### src/rtl/enc_in_window.sv
`default_nettype none
// ============================================================================
// Module      : enc_in_window
// Description : Sliding-window sample framer for an ECG encoder; optional
//               baseline removal when WINDOW_BASELINE_EN is defined.
// Revision    : 1.0 - initial release
// ============================================================================
module enc_in_window #(
  parameter int BITSIZE  = 16,
  parameter int N        = 10,
  parameter int STRIDE   = 5,
  parameter int BL_SHIFT = 6
) (
  input  logic                   clk,
  input  logic                   reset,
  input  logic                   clear,
  input  logic                   s_valid,
  output logic                   s_ready,
  input  logic [BITSIZE-1:0]     s_data,
  output logic                   m_valid,
  input  logic                   m_ready,
  output logic [BITSIZE*N-1:0]   m_data,
  output logic [15:0]            frame_cnt
);

  localparam int CNT_W = (N > 1) ? $clog2(N) : 1;
  localparam logic [CNT_W-1:0] FILL_LAST  = CNT_W'(N - 1);
  localparam logic [CNT_W-1:0] SLIDE_LAST = CNT_W'(STRIDE - 1);

  typedef enum logic [1:0] {
    FILL  = 2'd0,
    HOLD  = 2'd1,
    SLIDE = 2'd2
  } state_t;

  state_t                    state_q, state_d;
  logic [CNT_W-1:0]          cnt_q, cnt_d;
  logic [N-1:0][BITSIZE-1:0] win_q, win_d;
  logic [15:0]               frame_cnt_q, frame_cnt_d;
  logic [BITSIZE-1:0]        sample_w;
  logic                      s_xfer;
  logic                      m_xfer;

  if (N < 1 || STRIDE < 1 || STRIDE > N || BL_SHIFT < 0) begin : g_cfg_check
    $error("enc_in_window: illegal parameter combination");
  end

  // Handshake flags depend on state only, so no combinational ready/valid loop.
  assign s_ready   = (state_q != HOLD);
  assign m_valid   = (state_q == HOLD);
  assign s_xfer    = s_valid && s_ready;
  assign m_xfer    = m_valid && m_ready;
  assign m_data    = win_q;
  assign frame_cnt = frame_cnt_q;

`ifdef WINDOW_BASELINE_EN
  logic signed [BITSIZE-1:0] baseline_q, baseline_d;
  logic signed [BITSIZE:0]   diff;

  always_comb begin
    diff       = {s_data[BITSIZE-1], s_data} - {baseline_q[BITSIZE-1], baseline_q};
    baseline_d = baseline_q;
    if (diff[BITSIZE] != diff[BITSIZE-1]) begin
      sample_w = diff[BITSIZE] ? {1'b1, {(BITSIZE-1){1'b0}}}
                               : {1'b0, {(BITSIZE-1){1'b1}}};
    end else begin
      sample_w = diff[BITSIZE-1:0];
    end
    // Baseline tracks only samples that are actually stored.
    if (s_xfer && !clear) begin
      baseline_d = baseline_q + BITSIZE'(diff >>> BL_SHIFT);
    end
  end

  always_ff @(posedge clk or posedge reset) begin
    if (reset) begin
      baseline_q <= '0;
    end else begin
      baseline_q <= baseline_d;
    end
  end
`else
  assign sample_w = s_data;
`endif

  always_comb begin
    state_d     = state_q;
    cnt_d       = cnt_q;
    win_d       = win_q;
    frame_cnt_d = frame_cnt_q;

    if (s_xfer) begin
      for (int k = 0; k < N - 1; k++) begin
        win_d[k] = win_q[k+1];
      end
      win_d[N-1] = sample_w;
      cnt_d      = cnt_q + CNT_W'(1);
    end

    case (state_q)
      FILL: begin
        if (s_xfer && (cnt_q == FILL_LAST)) begin
          state_d = HOLD;
          cnt_d   = '0;
        end
      end
      SLIDE: begin
        if (s_xfer && (cnt_q == SLIDE_LAST)) begin
          state_d = HOLD;
          cnt_d   = '0;
        end
      end
      HOLD: begin
        if (m_xfer) begin
          frame_cnt_d = frame_cnt_q + 16'd1;
          state_d     = SLIDE;
        end
      end
      default: begin
        state_d = FILL;
        cnt_d   = '0;
      end
    endcase

    // Restart wins over any transfer in the same cycle; window data is kept.
    if (clear) begin
      state_d     = FILL;
      cnt_d       = '0;
      win_d       = win_q;
      frame_cnt_d = frame_cnt_q;
    end
  end

  always_ff @(posedge clk or posedge reset) begin
    if (reset) begin
      state_q     <= FILL;
      cnt_q       <= '0;
      win_q       <= '0;
      frame_cnt_q <= '0;
    end else begin
      state_q     <= state_d;
      cnt_q       <= cnt_d;
      win_q       <= win_d;
      frame_cnt_q <= frame_cnt_d;
    end
  end

endmodule
`default_nettype wire

### config.mk
export PLATFORM = ihp-sg13g2
export DESIGN_NAME = enc_in_window
export DESIGN_NICKNAME = d
export VERILOG_FILES = /design/src/rtl/enc_in_window.sv
export SDC_FILE = /design/constraint.sdc
export NUM_CORES = 1
export LEC_CHECK = 0
export BUFFER_PORTS_ARGS = -buffer_cell sg13g2_buf_2
export CAP_MARGIN = 20
export CORE_MARGIN = 25
export CORE_UTILIZATION = 50
export CTS_CLUSTER_DIAMETER = 60
export DETAILED_ROUTE_END_ITERATION = 12
export PLACE_DENSITY = 0.81
export SLEW_MARGIN = 15
export SYNTH_ARGS = -nofsm -noshare
export SYNTH_HDL_FRONTEND = slang
export SYNTH_SLANG_ARGS = --single-unit
### constraint.sdc
create_clock -name clk -period 7.3 [get_ports clk]
set_input_delay 0.73 -clock clk [delete_from_list [all_inputs] [get_ports clk]]
set_output_delay 0.73 -clock clk [all_outputs]
set_load 0.01 [all_outputs]
### ihp-sg13g2_excerpts/config.mk
# From ihp-sg13g2/config.mk (excerpt)
# The design's config.mk overrides what is set with ?=.
export DONT_USE_CELLS += \
sg13g2_lgcp_1 \
sg13g2_sighold \
sg13g2_slgcp_1 \
sg13g2_dfrbp_2
export IO_PLACER_V ?= Metal2
export IO_PLACER_H ?= Metal3
export CORE_MARGIN ?= 17.5
export PLACE_DENSITY ?= 0.65
export MIN_ROUTING_LAYER    ?= Metal2
export MAX_ROUTING_LAYER    ?= Metal5
### ihp-sg13g2_excerpts/tech.lef
# From ihp-sg13g2/lef/sg13g2_tech.lef (excerpt)
LAYER Metal1
  TYPE ROUTING ;
  DIRECTION HORIZONTAL ;
  PITCH 0.42 ;
  WIDTH 0.16 ;
END Metal1
LAYER Metal2
  TYPE ROUTING ;
  DIRECTION VERTICAL ;
  PITCH 0.48 ;
  WIDTH 0.20 ;
END Metal2
LAYER Metal3
  TYPE ROUTING ;
  DIRECTION HORIZONTAL ;
  PITCH 0.42 ;
  WIDTH 0.20 ;
END Metal3
LAYER Metal4
  TYPE ROUTING ;
  DIRECTION VERTICAL ;
  PITCH 0.48 ;
  WIDTH 0.20 ;
END Metal4
LAYER Metal5
  TYPE ROUTING ;
  DIRECTION HORIZONTAL ;
  PITCH 0.42 ;
  WIDTH 0.20 ;
END Metal5
# From ihp-sg13g2/lef/sg13g2_stdcell.lef (excerpt)
SITE CoreSite
  CLASS CORE ;
  SIZE 0.48 BY 3.78 ;
END CoreSite
### ihp-sg13g2_excerpts/setRC.tcl
# From ihp-sg13g2/setRC.tcl (excerpt)
# Resistance in kohm and capacitance in pF, per um of wire. Final timing uses extracted values instead.
set_layer_rc -layer Metal2 -resistance 2.53519E-03 -capacitance 1.69121E-04
set_layer_rc -layer Metal3 -resistance 1.54329E-03 -capacitance 1.82832E-04
set_layer_rc -layer Metal4 -resistance 6.31424E-04 -capacitance 1.66454E-04
set_layer_rc -layer Metal5 -resistance 6.84051E-04 -capacitance 8.57431E-05
set_wire_rc -signal -resistance 2.07259E-03 -capacitance 1.73072E-04
set_wire_rc -clock -resistance 2.48603E-03 -capacitance 1.44812E-04
### ihp-sg13g2_excerpts/cells.lib
/* An excerpt, not the whole library; the values are those that the flow read. It holds, for a
   selection of cell families, the type with the most instances after synthesis. It also covers part
   of the worst setup path after synthesis. Delay tables are given for some arcs of that path, cut
   to the rows and columns near its slews and loads. Of an arc's conditions, only those that set its
   delay on the path are kept. The other tables are samples, cut to their first index points. Other
   cells, attributes and tables are omitted. */
/* ihp-sg13g2/lib/sg13g2_stdcell_typ_1p20V_25C.lib */
library (sg13g2_stdcell_typ_1p20V_25C) {
  delay_model : table_lookup;
  capacitive_load_unit (1,pf);
  leakage_power_unit : "1pW";
  time_unit : "1ns";
  voltage_unit : "1V";
  nom_temperature : 25;
  nom_voltage : 1.2;
  operating_conditions (sg13g2_stdcell_typ_1p20V_25C) {
    process : 1;
    temperature : 25;
    voltage : 1.2;
  }
  lu_table_template (TIMING_DELAY_7x7ds1) {
    variable_1 : input_net_transition;
    variable_2 : total_output_net_capacitance;
  }
  power_lut_template (passive_POWER_7x1ds1) {
    variable_1 : input_transition_time;
  }
  cell (sg13g2_buf_2) {
    area : 9.072;
    pin (X) {
      direction : "output";
      function : "A";
      timing () {
        related_pin : "A";
        timing_sense : positive_unate;
        timing_type : combinational;
        cell_rise (TIMING_DELAY_7x7ds1) {
          index_1 ("0.0186, 0.0966, 0.174");
          index_2 ("0.001, 0.0468");
          values ( \
            "0.0560683, 0.126202", \
            "0.0935084, 0.164723", \
            "0.117733, 0.190429" \
          );
        }
      }
    }
    pin (A) {
      direction : "input";
      capacitance : 0.00261926;
      rise_capacitance : 0.002663;
      fall_capacitance : 0.00257552;
    }
  }
  cell (sg13g2_dfrbpq_1) {
    area : 48.9888;
    cell_leakage_power : 510.516;
    pin (Q) {
      direction : "output";
      function : "IQ";
    }
    pin (CLK) {
      direction : "input";
      capacitance : 0.00276968;
      rise_capacitance : 0.00296935;
      fall_capacitance : 0.00253673;
      internal_power () {
        rise_power (passive_POWER_7x1ds1) {
          index_1 ("0.0186, 0.0966, 0.174");
          values ( \
            "0.0110468, 0.0106605, 0.0106869" \
          );
        }
      }
    }
    pin (D) {
      direction : "input";
      capacitance : 0.00141962;
      rise_capacitance : 0.00140953;
      fall_capacitance : 0.00142972;
    }
    pin (RESET_B) {
      direction : "input";
      capacitance : 0.00508666;
      rise_capacitance : 0.00509659;
      fall_capacitance : 0.00507838;
    }
    ff (IQ,IQN) {
      clear : "RESET_B'";
      clocked_on : "CLK";
      next_state : "D";
    }
  }
  cell (sg13g2_mux2_1) {
    area : 18.144;
    cell_leakage_power : 246.339;
    pin (X) {
      direction : "output";
      function : "(!S*A0)+(S*A1)";
    }
    pin (A0) {
      direction : "input";
      capacitance : 0.00278055;
      rise_capacitance : 0.00282301;
      fall_capacitance : 0.00273808;
    }
    pin (A1) {
      direction : "input";
      capacitance : 0.00288461;
      rise_capacitance : 0.0029269;
      fall_capacitance : 0.00284232;
    }
    pin (S) {
      direction : "input";
      capacitance : 0.00505031;
      rise_capacitance : 0.00509659;
      fall_capacitance : 0.00500403;
    }
  }
  cell (sg13g2_nand4_1) {
    area : 10.8864;
    pin (Y) {
      direction : "output";
      function : "!(A*B*C*D)";
      timing () {
        related_pin : "C";
        timing_sense : negative_unate;
        timing_type : combinational;
        cell_fall (TIMING_DELAY_7x7ds1) {
          index_1 ("0.0186, 0.0966, 0.174");
          index_2 ("0.001, 0.0234");
          values ( \
            "0.0791897, 0.257114", \
            "0.10484, 0.287102", \
            "0.122763, 0.31317" \
          );
        }
      }
      timing () {
        related_pin : "D";
        timing_sense : negative_unate;
        timing_type : combinational;
        cell_fall (TIMING_DELAY_7x7ds1) {
          index_1 ("0.0186, 0.0966");
          index_2 ("0.001, 0.0234, 0.039");
          values ( \
            "0.0829563, 0.26089, 0.383439", \
            "0.108794, 0.289985, 0.412895" \
          );
        }
      }
    }
    pin (A) {
      direction : "input";
      capacitance : 0.00287103;
      rise_capacitance : 0.00290247;
      fall_capacitance : 0.00283958;
    }
    pin (B) {
      direction : "input";
      capacitance : 0.00301034;
      rise_capacitance : 0.00310698;
      fall_capacitance : 0.00291369;
    }
    pin (C) {
      direction : "input";
      capacitance : 0.00302907;
      rise_capacitance : 0.00313842;
      fall_capacitance : 0.00291972;
    }
    pin (D) {
      direction : "input";
      capacitance : 0.00299934;
      rise_capacitance : 0.00312127;
      fall_capacitance : 0.00287742;
    }
  }
  cell (sg13g2_nor4_1) {
    area : 10.8864;
    pin (Y) {
      direction : "output";
      function : "!(A+B+C+D)";
      timing () {
        related_pin : "B";
        timing_sense : negative_unate;
        timing_type : combinational;
        cell_rise (TIMING_DELAY_7x7ds1) {
          index_1 ("0.0186, 0.0966");
          index_2 ("0.001, 0.0234");
          values ( \
            "0.110973, 0.377816", \
            "0.136035, 0.404107" \
          );
        }
      }
    }
    pin (A) {
      direction : "input";
      capacitance : 0.00298675;
      rise_capacitance : 0.0029524;
      fall_capacitance : 0.00302109;
    }
    pin (B) {
      direction : "input";
      capacitance : 0.003003;
      rise_capacitance : 0.00299387;
      fall_capacitance : 0.00301212;
    }
    pin (C) {
      direction : "input";
      capacitance : 0.00297233;
      rise_capacitance : 0.00298617;
      fall_capacitance : 0.00295848;
    }
    pin (D) {
      direction : "input";
      capacitance : 0.00283259;
      rise_capacitance : 0.00292446;
      fall_capacitance : 0.00274073;
    }
  }
  cell (sg13g2_xnor2_1) {
    area : 14.5152;
    cell_leakage_power : 194.767;
    pin (Y) {
      direction : "output";
      function : "!(A^B)";
      timing () {
        related_pin : "B";
        timing_sense : positive_unate;
        timing_type : combinational;
        when : "A";
        cell_fall (TIMING_DELAY_7x7ds1) {
          index_1 ("0.0966, 0.174");
          index_2 ("0.001, 0.0234, 0.039");
          values ( \
            "0.103958, 0.197621, 0.261463", \
            "0.124748, 0.219568, 0.283388" \
          );
        }
      }
    }
    pin (A) {
      direction : "input";
      capacitance : 0.00562179;
      rise_capacitance : 0.00565498;
      fall_capacitance : 0.0055886;
    }
    pin (B) {
      direction : "input";
      capacitance : 0.00508831;
      rise_capacitance : 0.00510961;
      fall_capacitance : 0.00506701;
    }
  }
}
Use of the excerpt's cells after synthesis
Cells by type
  dfrbpq_1: number 182, area 8916.0 µm²
  mux2_1: number 160, area 2903.0 µm²
  xnor2_1: number 16, area 232.2 µm²
  nand4_1: number 5, area 54.4 µm²
  nor4_1: number 3, area 32.7 µm²
  buf_2: number 1, area 9.1 µm²
  types not in the excerpt (22): number 73, area 1237.4 µm²
  total: number 440, area 13384.8 µm²

Cell delays on the worst setup path before layout
OpenSTA, ideal clock, no wires.
Launch
  path kind: input-to-reg
  input arrival: 0.7300 ns
Arc by arc
  nand4_1: arc D -> Y, transitions rise -> fall, input slew 0.0000 ns, fanout 1, load 0.0030 pF, arc delay 0.0927 ns
  nor4_1: arc B -> Y, transitions fall -> rise, input slew 0.0867 ns, fanout 1, load 0.0027 pF, arc delay 0.1528 ns
  buf_2: arc A -> X, transitions rise -> rise, input slew 0.1106 ns, fanout 10, load 0.0325 pF, arc delay 0.1470 ns
  nand4_1: arc C -> Y, transitions rise -> fall, input slew 0.0780 ns, fanout 1, load 0.0051 pF, arc delay 0.1316 ns
  xnor2_1: arc B -> Y, transitions fall -> fall, input slew 0.1043 ns, fanout 1, load 0.0014 pF, arc delay 0.1078 ns
At the end point
  arrival: 1.3620 ns
  data required time: 7.1767 ns
  setup slack: 5.8147 ns

==> flow_metrics.tcl <==
set metrics [dict create \
    status "finished with violations" \
    violations "fanout limit" \
    post_drt_wl_per_cell_um 36.4 \
    synth_cell_type_count 28 \
    wl_mm 26.6 \
    grt_max_degree 17 \
    post-route-min-period_ns 1.89 \
    ir_drop_uv 1870 \
    drt_iter0_markers 255 \
    grt_overflow_total 0 \
    synth_comb_area_leader "multiplexers" \
    start_util_pct 51.8 \
    ant_nets 0 \
    core_area_sq_mm 0.0258 \
    antenna_cells 0 \
    postCtsSetupRepairBufs 0 \
    cts.repair.resized 0 \
    synth.avg_cell_area_sq_um 30.4 \
    finalCritPeriodShare_pct 25.9 \
    synth-seq-area-share_pct 66.6 \
    seqCellArea_sq_mm 0.00892 \
    wl_metal4_um 463 \
    synthTopCellsByCount "dfrbpq_1 (182), mux2_1 (160), xnor2_1 (16)" \
    holdWs_ns 0.277 \
    via_per_inst 6.08 \
    wl_metal3_mm 11.3 \
    r2r_start "state_q[0]" \
    multi_input_area_sq_mm 0.00368 \
    crit_type "input pin to async pin" \
    final_layout_size_suffix_gt1_share_pct 34.4 \
    crit_end "m_data[41]" \
    cellPowerDensity_mw_per_mm2 221 \
    syn_inst 440 \
    cp-startpoint "reset" \
    rr_worst_depth 8 \
    hold_viol_final 0 \
    die_h_um 214 \
    required_ns 7.50 \
    yosys.area_share.simple_pct 3.33 \
    synth_mux_area_share_pct 21.7 \
    leakagePower_nw 742 \
    postPlaceCellArea_sq_mm 0.0148 \
    ys.flop_type "dfrbpq_1" \
    post-synth-top-count-cell "dfrbpq_1" \
    cts_tree "built" \
    drv_fanout 1 \
    synth_compound_area_share_pct 0.380 \
    syn_area_sq_mm 0.0134 \
    holdBufCountCts 0 \
    grt_use_total_pct 7.71 \
    cts_buffer_depth 3 \
    well_tap_count 0 \
    syn2layout_area_growth_pct 22.4 \
    htreeDepth 5 \
    grt_pass1_vias 4802 \
    ff2ff_setup_slack_ns 5.44 \
    setup_tns_ns 0 \
    worst_setup_path_end_kind "async pin" \
    r2r-end "m_data[5]" \
    relSlewSlack_pct 77.5 \
    clk_pin_slew_ns 0.03 \
    place_hpwl_mm 20.1 \
    grt_pass1_wl_mm 39.2 \
    insertion_delay_ns 0.37 \
    hold_path_class "flip-flop to flip-flop" \
    drc 0 \
    max_slew.worst_pin.slew_ns 0.565 \
    die_width_um 214 \
    wl_metal2_mm 14.7 \
    ys_seq_elements 182 \
    portBuffers 198 \
    setup_viol 0 \
    top_layer_used "Metal4" \
    dr.pass1.iters 4 \
    synthesis.nets 461 \
    synth_xor_area_share_pct 2.06 \
    arrival_ns 2.09 \
    slew_viol_final 0 \
    nets 743 \
    critPathLaunchType "input pin" \
    fin_total_pwr_mw 3.61 \
    synth_top_area_share_pct 66.6 \
    fillers 1141 \
    rsz0062_at_grt "false" \
    ios 199 \
    antenna_found_initial 0 \
    cp_max_fo 8 \
    synth_area_leaders "dfrbpq_1 (67%), mux2_1 (22%), buf_16 (4.4%), xnor2_1 (1.7%), buf_8 (1.1%)" \
    cap_violations 0 \
    vias 4442 \
    num_rows 42 \
    yosysWarnings 1 \
    fmax_mhz 530 \
    synth_top_cell_by_area "dfrbpq_1" \
    finalInstanceArea_sq_mm 0.0164 \
    numCtsBuffers 49 \
    routabilityCongestion 0.594 \
    die-area_sq_mm 0.0456 \
    cts-root-buf "buf_8" \
    clock-skew-final_ns 0.0102 \
    clkSinkCount 182 \
]
final cells by class:
cell class                      instances  area share [%]
Timing Repair Buffer                  252            13.4
Inverter                                6           0.233
Sequential cell                       182            54.4
Clock inverter                         10           0.332
Clock buffer                           49            9.18
Multi-Input combinational cell        231            22.4
placed cells by master, fill, tap and decap left out, types with 2 or more instances in the layout:
cell      instances
a21oi_1           4
and2_1            2
and3_1            2
and4_1            2
buf_1            54
buf_16           16
buf_2           198
buf_8            33
dfrbpq_1        182
inv_1            15
mux2_1          160
nand2_1           9
nand3_1           5
nand4_1           5
nor2_1            7
nor2b_1           3
nor3_1            2
nor4_1            3
or2_1             2
xnor2_1          16
xor2_1            3
sequential cells by signal, indices dropped and copies added, names as in the netlist:
name       cells
cnt_q          4
m_data       160
state_q        2
frame_cnt     16
per-layer routing:
| metal | up-vias | global-route usage, % |
|---|---|---|
| Metal1 | 2284 | - |
| Metal2 | 2113 | 19.7 |
| Metal3 | 45 | 11.7 |
| Metal4 | 0 | 0.319 |
| Metal5 | - | 0 |
how the worst min path moves through the flow:
stage                    end  slack [ns]           from  cells after the start
2_1_floorplan       cnt_q[3]        0.28       cnt_q[1]                      2
3_5_place_dp   frame_cnt[15]        0.27  frame_cnt[15]                      1
5_1_grt        frame_cnt[15]        0.29  frame_cnt[15]                      1
3_3_place_gp   frame_cnt[15]        0.27  frame_cnt[15]                      1
4_1_cts        frame_cnt[15]        0.28  frame_cnt[15]                      1
6_report       frame_cnt[15]        0.28  frame_cnt[15]                      1
kinds of logic (layout without fill, tap and decap cells):
logic type,Yosys count,in the layout
buffers and inverters,27,317
muxes,160,160
xor gates and xnor gates,19,19
and+or+nand+nor,47,47
DFF,182,182
AOI/OAI and AO/OA,5,5
power breakdown:
group	internal, mW	switching [mW]
Clock	0.654	0.309
Sequential	1.83	0.188
Combinational	0.351	0.282
Total	2.83	0.778
critical path, cell delays in order:
cell and delay (ns):
buf_2 0.06, inv_1 0.09, buf_1 0.19, buf_1 0.18, buf_1 0.19, buf_1 0.18, buf_1 0.23, buf_1 0.24
per-stage QoR:
stage	util [%]	setup WS, ns	instances
2_1_floorplan	-	3.27	440
3_3_place_gp	57.4	5.11	671
3_5_place_dp	57.4	5.03	671
4_1_cts	63.4	5.42	730
5_1_grt	63.4	5.30	730
6_report	63.4	5.41	730
(Power assumes the default switching activity.)
